===== config.mk =====
export PLATFORM = asap7
export DESIGN_NAME = pc_unit
export DESIGN_NICKNAME = d
export VERILOG_FILES = /design/src/rtl/pc_unit.sv
export SDC_FILE = /design/constraint.sdc
export NUM_CORES = 1
export LEC_CHECK = 0
export BUFFER_PORTS_ARGS = -buffer_cell BUFx3_ASAP7_75t_R
export CAP_MARGIN = 20
export CORE_ASPECT_RATIO = 1.5
export CORE_MARGIN = 1.2
export CORE_UTILIZATION = 60
export CORNER = WC
export CTS_CLUSTER_DIAMETER = 50
export CTS_CLUSTER_SIZE = 16
export DETAILED_ROUTE_END_ITERATION = 8
export HOLD_SLACK_MARGIN = 5.0
export PLACE_DENSITY = 0.92
export SETUP_SLACK_MARGIN = 15.0
export SLEW_MARGIN = 0
export SYNTH_ARGS = -nofsm -noshare
export SYNTH_HDL_FRONTEND = slang
export SYNTH_SLANG_ARGS = --single-unit

===== constraint.sdc =====
# times in ps, capacitances in fF
create_clock -name clk_i -period 1662 [get_ports clk_i]
set_input_delay 332.4 -clock clk_i [delete_from_list [all_inputs] [get_ports clk_i]]
set_output_delay 332.4 -clock clk_i [all_outputs]
set_load 1 [all_outputs]

===== src/rtl/pc_unit.sv =====
// Program-counter unit for the NES CPU fetch stage.
// Handles variable-length increment, absolute jumps, signed relative
// branches with a page-cross fix-up cycle, and reset/NMI/IRQ vector fetch
// through the shared data-memory read port.
//
// state  | meaning
// -------+--------------------------------------------------------------
// RUN    | normal operation; PC advances by increment/jump/branch
// VEC_LO | reading vector low byte from base address
// VEC_HI | reading vector high byte from base+1, then load PC
// BR_FIX | second cycle of a page-crossing branch; high byte corrected
module pc_unit #(
    parameter int ADDR_W = 16,
    parameter int DATA_W = 8,
    parameter int PAGE_W = 8,
    parameter int INC_W  = 2,
    parameter logic [ADDR_W-1:0] RESET_VEC = 16'hFFFC,
    parameter logic [ADDR_W-1:0] NMI_VEC   = 16'hFFFA,
    parameter logic [ADDR_W-1:0] IRQ_VEC   = 16'hFFFE
) (
    input  logic              clk_i,
    input  logic              rstn_i,
    input  logic              stall_i,
    input  logic [INC_W-1:0]  inc_i,
    input  logic              jump_i,
    input  logic [ADDR_W-1:0] jump_addr_i,
    input  logic              branch_i,
    input  logic [PAGE_W-1:0] branch_off_i,
    input  logic              vec_req_i,
    input  logic [1:0]        vec_sel_i,
    output logic              mem_req_o,
    output logic [ADDR_W-1:0] mem_addr_o,
    input  logic [DATA_W-1:0] mem_rdata_i,
    input  logic              mem_rvalid_i,
    output logic [ADDR_W-1:0] pc_o,
    output logic              pc_valid_o,
    output logic              busy_o,
    output logic              page_cross_o
);

    typedef enum logic [1:0] {RUN, VEC_LO, VEC_HI, BR_FIX} state_t;

    state_t              state_q, state_d;
    logic [ADDR_W-1:0]   pc_q, pc_d;
    logic [ADDR_W-1:0]   base_q, base_d;
    logic [ADDR_W-1:0]   tgt_q, tgt_d;
    logic [DATA_W-1:0]   lo_q, lo_d;

    logic [ADDR_W-1:0]   br_target;
    logic [ADDR_W-1:0]   inc_sum;
    logic                same_page;
    logic [ADDR_W-1:0]   sel_vec;

    // Branch target, page comparison and increment sum for the RUN state.
    always_comb begin
        br_target = pc_q + {{(ADDR_W-PAGE_W){branch_off_i[PAGE_W-1]}}, branch_off_i};
        inc_sum   = pc_q + {{(ADDR_W-INC_W){1'b0}}, inc_i};
        same_page = (br_target[ADDR_W-1:PAGE_W] == pc_q[ADDR_W-1:PAGE_W]);
        case (vec_sel_i)
            2'd0:    sel_vec = RESET_VEC;
            2'd1:    sel_vec = NMI_VEC;
            default: sel_vec = IRQ_VEC;
        endcase
    end

    // Next-state and datapath selection; priority vec_req > jump > branch > inc.
    always_comb begin
        state_d = state_q;
        pc_d    = pc_q;
        base_d  = base_q;
        tgt_d   = tgt_q;
        lo_d    = lo_q;
        case (state_q)
            RUN: begin
                if (!stall_i) begin
                    if (vec_req_i) begin
                        base_d  = sel_vec;
                        state_d = VEC_LO;
                    end else if (jump_i) begin
                        pc_d = jump_addr_i;
                    end else if (branch_i) begin
                        if (same_page) begin
                            pc_d = br_target;
                        end else begin
                            // Stale high byte this cycle, corrected in BR_FIX.
                            pc_d    = {pc_q[ADDR_W-1:PAGE_W], br_target[PAGE_W-1:0]};
                            tgt_d   = br_target;
                            state_d = BR_FIX;
                        end
                    end else begin
                        pc_d = inc_sum;
                    end
                end
            end
            VEC_LO: begin
                if (mem_rvalid_i) begin
                    lo_d    = mem_rdata_i;
                    state_d = VEC_HI;
                end
            end
            VEC_HI: begin
                if (mem_rvalid_i) begin
                    pc_d    = {mem_rdata_i, lo_q};
                    state_d = RUN;
                end
            end
            BR_FIX: begin
                pc_d    = tgt_q;
                state_d = RUN;
            end
            default: state_d = VEC_LO;
        endcase
    end

    // State and datapath registers; reset always starts a reset-vector fetch.
    always_ff @(posedge clk_i or negedge rstn_i) begin
        if (!rstn_i) begin
            state_q <= VEC_LO;
            pc_q    <= '0;
            base_q  <= RESET_VEC;
            tgt_q   <= '0;
            lo_q    <= '0;
        end else begin
            state_q <= state_d;
            pc_q    <= pc_d;
            base_q  <= base_d;
            tgt_q   <= tgt_d;
            lo_q    <= lo_d;
        end
    end

    // Status and memory-port outputs decoded from registered state only.
    always_comb begin
        pc_o         = pc_q;
        pc_valid_o   = (state_q == RUN);
        busy_o       = (state_q != RUN);
        page_cross_o = (state_q == BR_FIX);
        mem_req_o    = (state_q == VEC_LO) || (state_q == VEC_HI);
        mem_addr_o   = (state_q == VEC_HI) ? (base_q + ADDR_W'(1)) : base_q;
    end

endmodule


==> qor.txt, run 1 <==
status = completed
Worst R2R Path Depth = 11
period utilization = 52.5%
initial core utilization = 61.6%
DR pass1 iterations = 4
Synth warnings = 1
core box area = 103 um2
I/O pin cnt = 79
Die Ht = 15.0 um
worst min path class = flop to flop
Num CTS Buffers = 5
largest net degree at the start of global routing = 45
synthesized area per cell = 0.123 um2
Fmax = 1150 MHz
R2R setup slack = 902 ps
DR vias = 5,133
worst slew pin tran = 223 ps
post-synthesis adder-cell area fraction = 1.26%
Max Buffers Root-to-Sink = 2
gpl congestion = 0.587
# setup viols final = 0
Simple-Gate Fraction of Synth Area = 23.0%
Routed WL = 1.47 mm
Layout Utilization = 69.0%
Clock transition at path regs = 40 ps
CP required = 1720 ps
most common cell in the netlist = INVx1
Clock Latency Late Sink = 85 ps
RR Endpoint = tgt_q[4]
Hold Buf Count CTS = 0
Tot GR Track Use = 11.0%
flops & latches, synth = 44
Fillers = 545
crit path kind = primary input to flop
Setup Skew = 5.76 ps
Critical Path AT = 930 ps
width of the die = 10.8 um
Slew Viols, Final = 0
critical path endpoint category = flop
vias in the first global route = 4,808
RSZ-0062 raised after global routing = no
Leakage = 673 nW
# rows = 46
FFs w/ async S/R, synth = 100%
First DRT Iteration DRCs = 122
Multi-input gate area = 40.5 um2
DIE AREA = 162 um2
Post-Syn Area = 63.6 um2
CTS tree = built
Via-to-Cell Ratio = 7.46
xor/xnor cell area share of the yosys netlist = 9.86%
htree depth = 2
# diodes = 0
reg2reg start = pc_o[0]
synth cell count leaders = INVx1, BUFx2, DFFASRHQNx1
fin crit period = 872 ps
IO Port Bufs = 65
antenna viol nets, final = 0
CTS root buffer = BUFx4
Nets = 640
Fin. Hold Viols = 0
post-cts resize count = 0
setup TNS = 0 ps
Slew Limit Headroom = 30.3%
post-CTS setup buffers = 0
VDD IR max = 0.835 mV
post-DR wirelength/cell = 2.14 um
Post-Syn Instances = 518
HP Start = tgt_q[9]
crit path launch type = primary input
Compound-Gate Fraction of Synth Area = 29.6%
post-DP HPWL = 1.16 mm
Clock Sinks = 44
Hold Path Depth = 1
post-synth cell types = 41
Crit Path Max Fanout = 18
fraction of layout cells with a size suffix above 1 = 36.6%
first-pass GRT wire length = 2.32 mm
synth top area cells = DFFASRHQNx1, XNOR2x2, OA21x2
top_reg_cell synth = DFFASRHQNx1
top-area cell type share of the netlist area = 26.2%
Synth-to-Final Area Change = 12.0%
largest area contributor in the netlist = DFFASRHQNx1
Pwr Density = 3030 mW/mm2
worst hold endpoint = tgt_q[9]
largest family of logic cells by synthesized area = compound AO/OA/AOI/OAI gates
drc violations = 0
max_cap viols = 0
GRT overflow = 0
register area = 16.7 um2
register area share after synthesis = 26.2%
worst max path at each step:
| stage | from | end | slack [ps] | cells past startpoint |
|---|---|---|---|---|
| floorplan | inc_i[0] | pc_o[14] | 800 | 10 |
| global route | branch_off_i[0] | tgt_q[4] | 779 | 11 |
| global placement | branch_off_i[0] | tgt_q[0] | 715 | 11 |
| finish | branch_off_i[0] | tgt_q[4] | 790 | 11 |
| detailed placement | branch_off_i[0] | tgt_q[3] | 704 | 11 |
| CTS | branch_off_i[0] | tgt_q[4] | 797 | 11 |
cell families after synthesis:
family	count (synthesis)
AO/OA/AOI/OAI	167
XOR/XNOR	39
adder cells (fa/ha/maj)	5
buffers and inverters	104
flip-flops	44
other	1
AND/OR/NAND/NOR	158
per-layer routing:
metal / vias up / wire length, um / global-route usage [%]
M6: 0 / 0 / 0
M1: 1883 / - / -
M2: 2758 / 426 / 22.6
M3: 436 / 806 / 24.9
M5: 0 / 55 / 3.15
M4: 56 / 182 / 2.40
M7: - / 0 / 0
metrics by stage:
step                      hold WS (ps)  setup WS (ps)  instance area (um2)  power (mW)  cells
after floorplan                   77.9            800                 66.1       0.179    574
after global placement            80.8            715                 70.5       0.198    680
after detailed placement          82.8            704                 70.5       0.201    680
after CTS                         82.2            797                 71.2       0.215    688
after global routing              84.3            779                 71.2       0.223    688
final                             82.4            790                 71.2       0.216    688
worst max-delay path, stage by stage:
cell     delay, ps
BUFx3           27
AND2x2          33
FAx1            42
INVx1           27
MAJx2           50
AO211x2         51
AND3x1          35
OA21x2          37
OR4x1          132
NOR2x2          96
OA21x2          60
where the power goes:
part | switching [mW] | total (mW) | internal (mW)
logic | 0.0638 | 0.140 | 0.0753
clock network | 0.00893 | 0.0142 | 0.00529
registers | 0.0190 | 0.0622 | 0.0432
state kept, by name (all words and copies together), names as in the netlist:
signal   flops
tgt_q       16
state_q      2
pc_o        16
lo_q         8
base_q       2
placed cells by master (no fill, tap or decap), types with 3 or more instances in the layout:
cell	n
INVx2	3
OA22x2	3
OAI21x1	14
OA21x2	43
OR2x2	8
AOI21x1	14
MAJx2	3
TIEHIx1	57
BUFx4	5
XNOR2x2	33
DFFASRHQNx1	44
AO22x1	4
OR4x1	10
NAND2x1	25
AND2x2	19
OA211x2	20
AO221x1	8
OR3x1	39
BUFx3	65
BUFx2	3
OAI22x1	3
AO21x1	43
NAND3x1	3
NOR2x1	23
AND3x1	17
INVx1	48
AND4x1	7
XOR2x2	5
AOI22x1	4
AO32x1	4
area by class of cell:
type	instances	area share, %
Clock buffer	6	0.819
Clock inverter	2	0.266
Inverter	51	3.19
Multi-Input combinational cell	369	56.8
Sequential cell	44	23.4
Tap cell	92	3.77
Tie cell	57	3.50
Timing Repair Buffer	67	8.19
No activity file was read; power rests on OpenSTA's default activity.
==> inputs of run 2 (changes only) <==
--- a/config.mk
+++ b/config.mk
@@ -5,17 +5,18 @@
 export SDC_FILE = /design/constraint.sdc
 export NUM_CORES = 1
 export LEC_CHECK = 0
+export ABC_AREA = 1
 export BUFFER_PORTS_ARGS = -buffer_cell BUFx3_ASAP7_75t_R
 export CAP_MARGIN = 20
 export CORE_ASPECT_RATIO = 1.5
 export CORE_MARGIN = 1.2
-export CORE_UTILIZATION = 60
+export CORE_UTILIZATION = 53
 export CORNER = WC
 export CTS_CLUSTER_DIAMETER = 50
 export CTS_CLUSTER_SIZE = 16
 export DETAILED_ROUTE_END_ITERATION = 8
 export HOLD_SLACK_MARGIN = 5.0
-export PLACE_DENSITY = 0.92
+export PLACE_DENSITY = 0.87
 export SETUP_SLACK_MARGIN = 15.0
 export SLEW_MARGIN = 0
 export SYNTH_ARGS = -nofsm -noshare
==> constraint.sdc (replaced) <==
# times in ps, capacitances in fF
create_clock -name clk_i -period 700 [get_ports clk_i]
set_input_delay 140 -clock clk_i [delete_from_list [all_inputs] [get_ports clk_i]]
set_output_delay 140 -clock clk_i [all_outputs]
set_load 1 [all_outputs]
==> qor.txt, run 2 <==
Multi-input gate area = 39.8 um2 (was 40.5 um2)
most frequent cells in the layout = INVx1, BUFx3, TIEHIx1, NOR2x1, AO21x1 (was BUFx3, TIEHIx1, INVx1, DFFASRHQNx1)
Clock power frac = 6.4% (was 6.6%)
Post-Syn Area = 63.4 um2 (was 63.6 um2)
Routed WL = 1.39 mm (was 1.47 mm)
max_cap viols = 0 (unchanged)
Pwr Density = 7220 mW/mm2 (was 3030 mW/mm2)
Psw = 245 uW (was 91.7 uW)
top-area cell type share of the netlist area = 26.3% (was 26.2%)
Layout Utilization = 62.1% (was 69.0%)
post-synth cell types = 39 (was 41)
First DRT Iteration DRCs = 77 (was 122)
Via-to-Cell Ratio = 6.53 (was 7.46)
fraction of layout cells with a size suffix above 1 = 27.7% (was 36.6%)
Pint = 279 uW (was 124 uW)
period utilization = 90.5%
M4 wire len = 118 um (was 182 um)
critical path endpoint category = flop (unchanged)
synth cell count leaders = INVx1, NOR2x1, AO21x1 (was INVx1, BUFx2, DFFASRHQNx1)
vias in the first global route = 4,588 (was 4,808)
antenna viol nets, final = 0 (unchanged)
htree depth = 2 (unchanged)
WL M2 = 435 um (was 426 um)
largest net degree at the start of global routing = 45 (unchanged)
post-DP HPWL = 1.17 mm (was 1.16 mm)
CP required = 758 ps (was 1720 ps)
post-route insts no fill = 718 (was 688)
Clock transition at path regs = 42 ps (was 40 ps)
top_reg_cell synth = DFFASRHQNx1 (unchanged)
Setup Skew = 5.89 ps (was 5.76 ps)
Num CTS Buffers = 5 (unchanged)
post-CTS setup buffers = 0 (unchanged)
Leakage = 651 nW (was 673 nW)
Slew Limit Headroom = 26.4% (was 30.3%)
VDD IR max = 1.87 mV (was 0.835 mV)
largest area contributor in the netlist = DFFASRHQNx1 (unchanged)
drc violations = 0 (unchanged)
Slew Viols, Final = 0 (unchanged)
crit path launch type = flop (was primary input)
worst path cell trace = INVx1 -> NAND2x1 -> INVx1 -> FAx1 -> INVx1 -> AO21x2 -> NAND2x2 -> NAND2x2 -> XOR2x2 -> NOR2x2 -> INVx8 -> OA21x2 -> NAND2x2 (was BUFx3 -> AND2x2 -> FAx1 -> INVx1 -> MAJx2 -> AO211x2 -> AND3x1 -> OA21x2 -> OR4x1 -> NOR2x2 -> OA21x2)
CTS root buffer = BUFx4 (unchanged)
# setup viols final = 0 (unchanged)
worst min path class = primary input to flop (was flop to flop)
CP max-delay cell = DFFASRHQNx1 (was OR4x1)
synthesized area per cell = 0.121 um2 (was 0.123 um2)
flops & latches, synth = 44 (unchanged)
CTS tree = built (unchanged)
sequential power share = 25.4% (was 28.8%)
fin crit period = 633 ps
dpl ws = 53.1 ps (was 704 ps)
# diodes = 0 (unchanged)
Nets = 664 (was 640)
register area = 16.7 um2 (unchanged)
Die Ht = 15.8 um (was 15.0 um)
initial core utilization = 54.1% (was 61.6%)
width of the die = 11.3 um (was 10.8 um)
status = completed (unchanged)
CP max stage delay = 109 ps (was 132 ps)
post-cts resize count = 0 (unchanged)
part of the power in combinational logic = 68.2% (was 64.6%)
Clock Sinks = 44 (unchanged)
FFs w/ async S/R, synth = 100% (unchanged)
I/O pin cnt = 79 (unchanged)
Tot Pwr = 525 uW (was 216 uW)
fin worst setup slack = 66.7 ps (was 790 ps)
Synth-to-Final Area Change = 14.7% (was 12.0%)
Critical Path AT = 692 ps (was 930 ps)
most common cell in the netlist = INVx1 (unchanged)
synth top area cells = DFFASRHQNx1, AOI21x1, NOR2x1 (was DFFASRHQNx1, XNOR2x2, OA21x2)
setup TNS = 0 ps (unchanged)
core box area = 117 um2 (was 103 um2)
first-pass GRT wire length = 2.20 mm (was 2.32 mm)
DIE AREA = 179 um2 (was 162 um2)
Synth warnings = 1 (unchanged)
IO Port Bufs = 65 (unchanged)
post-DR wirelength/cell = 1.93 um (was 2.14 um)
# rows = 49 (was 46)
Fin. Hold Viols = 0 (unchanged)
placed insts = 710 (was 680)
Hold Buf Count CTS = 0 (unchanged)
register area share after synthesis = 26.3% (was 26.2%)
most common cell after layout, fill and taps aside = INVx1 (was BUFx3)
Crit Path Max Fanout = 9 (was 18)
M3 Wirelength = 767 um (was 806 um)
Clock Latency Late Sink = 85 ps (about the same)
Max Buffers Root-to-Sink = 2 (unchanged)
worst slew pin tran = 236 ps (was 223 ps)
Fillers = 599 (was 545)
Post-Syn Instances = 523 (was 518)
Sw Share = 46.6% (was 42.4%)
DR vias = 4,689 (was 5,133)
GRT overflow = 0 (unchanged)
DR pass1 iterations = 3 (was 4)
Fmax = 1580 MHz
crit path kind = flop to flop (was primary input to flop)
Tot GR Track Use = 9.66% (was 11.0%)
RSZ-0062 raised after global routing = no (unchanged)
gpl congestion = 0.554 (was 0.587)
run 2: cell count changes in the layout (fill, tap and decap cells not counted), moves of 21 or more:
cell / previous run / this run
AOI21x1: 14 / 45
INVx1: 48 / 80
XOR2x2: 5 / 26
OAI21x1: 14 / 35
NOR2x1: 23 / 52
OR3x1: 39 / 4
XNOR2x2: 33 / 8
run 2: power groups by stage:
| stage | logic (mW) | registers [mW] | clock network, mW |
|---|---|---|---|
| global placement | 0.350 | 0.134 | 0 |
| finish | 0.358 | 0.133 | 0.0334 |
| CTS | 0.357 | 0.133 | 0.0337 |
| global route | 0.374 | 0.136 | 0.0353 |
| floorplan | 0.308 | 0.125 | 0 |
| detailed placement | 0.355 | 0.135 | 0 |
run 2: cell families after synthesis:
group	count (synthesis)	share of synthesized area [%]
AO/OA/AOI/OAI	178	30.9
XOR/XNOR	35	8.88
adder cells (fa/ha/maj)	4	1.06
buffers and inverters	123	10.9
flip-flops	44	26.3
other	1	0.0690
AND/OR/NAND/NOR	138	21.9
run 2: through the flow:
step / instance area, um2 / hold WS, ps
after floorplan: 65.8 / 79.1
after global placement: 71.9 / 81.3
after detailed placement: 71.9 / 82.3
after CTS: 72.7 / 77.2
after global routing: 72.7 / 75.9
final: 72.7 / 80.1
run 2: path summary, 6_finish.rpt:
path | start | endpoint | slack (ps) | cells after the start
max | pc_o[0] | state_q[0] | 67 | 13
min reg2reg | tgt_q[13] | tgt_q[13] | 81 | 1
max reg2reg | pc_o[0] | state_q[0] | 67 | 13
min | mem_rdata_i[0] | lo_q[0] | 80 | 2
max in group asynchronous | rstn_i | state_q[0] | 514 | 1
min in group asynchronous | rstn_i | tgt_q[15] | 83 | 1
run 2: final cells by class:
class | count | share of cell area (%)
clock inverters | 3 | 0.381
tie cells | 57 | 3.43
inverters | 86 | 5.51
clock buffers | 5 | 0.702
well taps | 98 | 3.93
multi-input cells | 355 | 54.7
flip-flops and latches | 44 | 22.9
repair buffers | 70 | 8.42
run 2: worst max-delay path, delay by kind of cell, from the launching register on:
family / cells / cell delay, ps
XOR/XNOR: 1 / 58
AND/OR/NAND/NOR: 5 / 155
buffers and inverters: 4 / 130
adder cells (fa/ha/maj): 1 / 45
AO/OA/AOI/OAI: 2 / 101
flip-flops: 1 / 109
run 2: per-layer routing:
layer	track usage (%)	up-vias	share of wire, %
M5	3.46	0	4.5
M1	-	1811	-
M6	0	0	0
M2	18.3	2539	31
M3	22.5	292	55
M7	0	-	0
M4	1.99	47	8.5
==> inputs of run 3 (changes only) <==
--- a/config.mk
+++ b/config.mk
@@ -17,6 +17,7 @@
 export DETAILED_ROUTE_END_ITERATION = 8
 export HOLD_SLACK_MARGIN = 5.0
 export PLACE_DENSITY = 0.87
+export RECOVER_POWER = 100
 export SETUP_SLACK_MARGIN = 15.0
 export SLEW_MARGIN = 0
 export SYNTH_ARGS = -nofsm -noshare
==> qor.txt, run 3 (synthesized netlist as in run 2, its figures left out) <==
status = completed (unchanged)
CTS tree = built (unchanged)
Fin. Hold Viols = 0 (unchanged)
DIE AREA = 179 um2 (unchanged)
M4 wire len = 115 um (was 118 um)
CP max-delay cell = DFFASRHQNx1 (unchanged)
Clock Sinks = 44 (unchanged)
post-DP HPWL = 1.17 mm (unchanged)
RR Endpoint = state_q[0] (unchanged)
crit path launch type = flop (unchanged)
crit path kind = flop to flop (unchanged)
reg2reg start = pc_o[0] (unchanged)
critical path endpoint category = flop (unchanged)
post-cts resize count = 0 (unchanged)
post-CTS setup buffers = 0 (unchanged)
IO Port Bufs = 65 (unchanged)
Hold Buf Count CTS = 0 (unchanged)
Fillers = 614 (was 599)
cell family with most CP delay = simple AND/OR/NAND/NOR gates (unchanged)
# rows = 49 (unchanged)
# diodes = 0 (unchanged)
dpl ws = 53.1 ps (unchanged)
GRT overflow = 0 (unchanged)
Hold Worst Slack = 80.1 ps (about the same)
max layer used = M5 (unchanged)
Tot GR Track Use = 9.66% (unchanged)
CP required = 758 ps (about the same)
# setup viols final = 0 (unchanged)
CP max stage delay = 116 ps (was 109 ps)
CTS root buffer = BUFx4 (unchanged)
antenna viol nets, final = 0 (unchanged)
I/O pin cnt = 79 (unchanged)
Slew Viols, Final = 0 (unchanged)
width of the die = 11.3 um (unchanged)
Fmax = 1560 MHz (was 1580 MHz)
DR vias = 4,718 (was 4,689)
htree depth = 2 (unchanged)
First DRT Iteration DRCs = 75 (was 77)
Pwr Density = 7170 mW/mm2 (was 7220 mW/mm2)
Slew Limit Headroom = 1.51% (was 26.4%)
vias in the first global route = 4,588 (unchanged)
register area = 16.7 um2 (unchanged)
most frequent cells in the layout = INVx1, TIEHIx1, NOR2x1, AO21x1, AOI21x1 (was INVx1, BUFx3, TIEHIx1, NOR2x1, AO21x1)
HP Start = mem_rdata_i[0] (unchanged)
worst hold endpoint = lo_q[0] (unchanged)
most common cell after layout, fill and taps aside = INVx1 (unchanged)
core box area = 117 um2 (unchanged)
initial core utilization = 54.1% (unchanged)
VDD IR max = 1.85 mV (was 1.87 mV)
Clock Latency Late Sink = 85 ps (about the same)
Clock transition at path regs = 43 ps (was 42 ps)
Worst R2R Path Depth = 13 (unchanged)
Synth-to-Final Area Change = 14.1% (was 14.7%)
drc violations = 0 (unchanged)
Setup Skew = 5.87 ps (was 5.89 ps)
worst path cell trace = INVx1 -> NAND2x1 -> INVx1 -> FAx1 -> INVx1 -> AO21x1 -> NAND2x2 -> NAND2x1 -> XOR2x2 -> NOR2x2 -> INVx8 -> OA21x2 -> NAND2x2 (was INVx1 -> NAND2x1 -> INVx1 -> FAx1 -> INVx1 -> AO21x2 -> NAND2x2 -> NAND2x2 -> XOR2x2 -> NOR2x2 -> INVx8 -> OA21x2 -> NAND2x2)
Via-to-Cell Ratio = 6.57 (was 6.53)
Routed WL = 1.38 mm (was 1.39 mm)
gpl congestion = 0.554 (unchanged)
R2R setup slack = 58 ps (was 67 ps)
WL M2 = 437 um (was 435 um)
Nets = 664 (unchanged)
worst min path class = primary input to flop (unchanged)
Leakage = 638 nW (was 651 nW)
max_cap viols = 0 (unchanged)
Layout Utilization = 61.7% (was 62.1%)
largest net degree at the start of global routing = 45 (unchanged)
period utilization = 91.7% (was 90.5%)
fin crit period = 642 ps (was 633 ps)
DR pass1 iterations = 4 (was 3)
setup TNS = 0 ps (unchanged)
CP dominant cell by count = INVx1
post-DR wirelength/cell = 1.93 um (about the same)
worst slew pin tran = 315 ps (was 236 ps)
M3 Wirelength = 765 um (was 767 um)
Tot Pwr = 518 uW (was 525 uW)
Hold Path Depth = 2 (unchanged)
Die Ht = 15.8 um (unchanged)
first-pass GRT wire length = 2.20 mm (unchanged)
Critical Path AT = 700 ps (was 692 ps)
Crit Path Max Fanout = 9 (unchanged)
Max Buffers Root-to-Sink = 2 (unchanged)
crit path buf inv count = 4 (unchanged)
RSZ-0062 raised after global routing = no (unchanged)
fraction of layout cells with a size suffix above 1 = 26.9% (was 27.7%)
fin worst setup slack = 58.0 ps (was 66.7 ps)
Num CTS Buffers = 5 (unchanged)
Multi-input gate area = 39.7 um2 (was 39.8 um2)
run 3: cell count changes in the layout (fill, tap and decap cells not counted):
cell,delta
AO21x1,+1
INVx1,+3
BUFx3,-21
INVx2,-3
AO21x2,-1
NAND2x1,+1
NAND2x2,-1
BUFx2,+21
run 3: how the worst max path moves through the flow:
stage / from / to / slack [ps] / depth (start not counted)
finish: pc_o[0] / state_q[0] / 58 / 13
global route: pc_o[0] / state_q[0] / 32 / 13
CTS: pc_o[0] / state_q[0] / 71 / 13
floorplan: pc_o[0] / state_q[0] / 107 / 13
global placement: branch_off_i[0] / state_q[0] / 59 / 13
detailed placement: branch_off_i[0] / state_q[0] / 53 / 13
run 3: metrics by stage:
stage,instance area (um2),instances
global placement,71.9,710
global route,72.3,718
detailed placement,71.9,710
CTS,72.7,718
finish,72.3,718
floorplan,65.8,579
run 3: layout make-up:
class	count	area share, %
multi-input combinational	355	54.9
inverter	86	5.49
clock buffer	5	0.706
clock inverter	3	0.383
sequential	44	23.1
tie	57	3.45
timing repair buffer	70	8.05
tap	98	3.95
run 3: per-layer routing:
layer	global-route usage, %	up-vias
M7	0	-
M6	0	0
M5	3.46	0
M4	1.99	53
M3	22.5	285
M2	18.3	2569
M1	-	1811
run 3: power by group:
group | internal [mW] | leakage [nW] | switching, mW
Sequential | 0.104 | 109 | 0.0293
Combinational | 0.158 | 516 | 0.193
Clock | 0.0121 | 12.8 | 0.0213
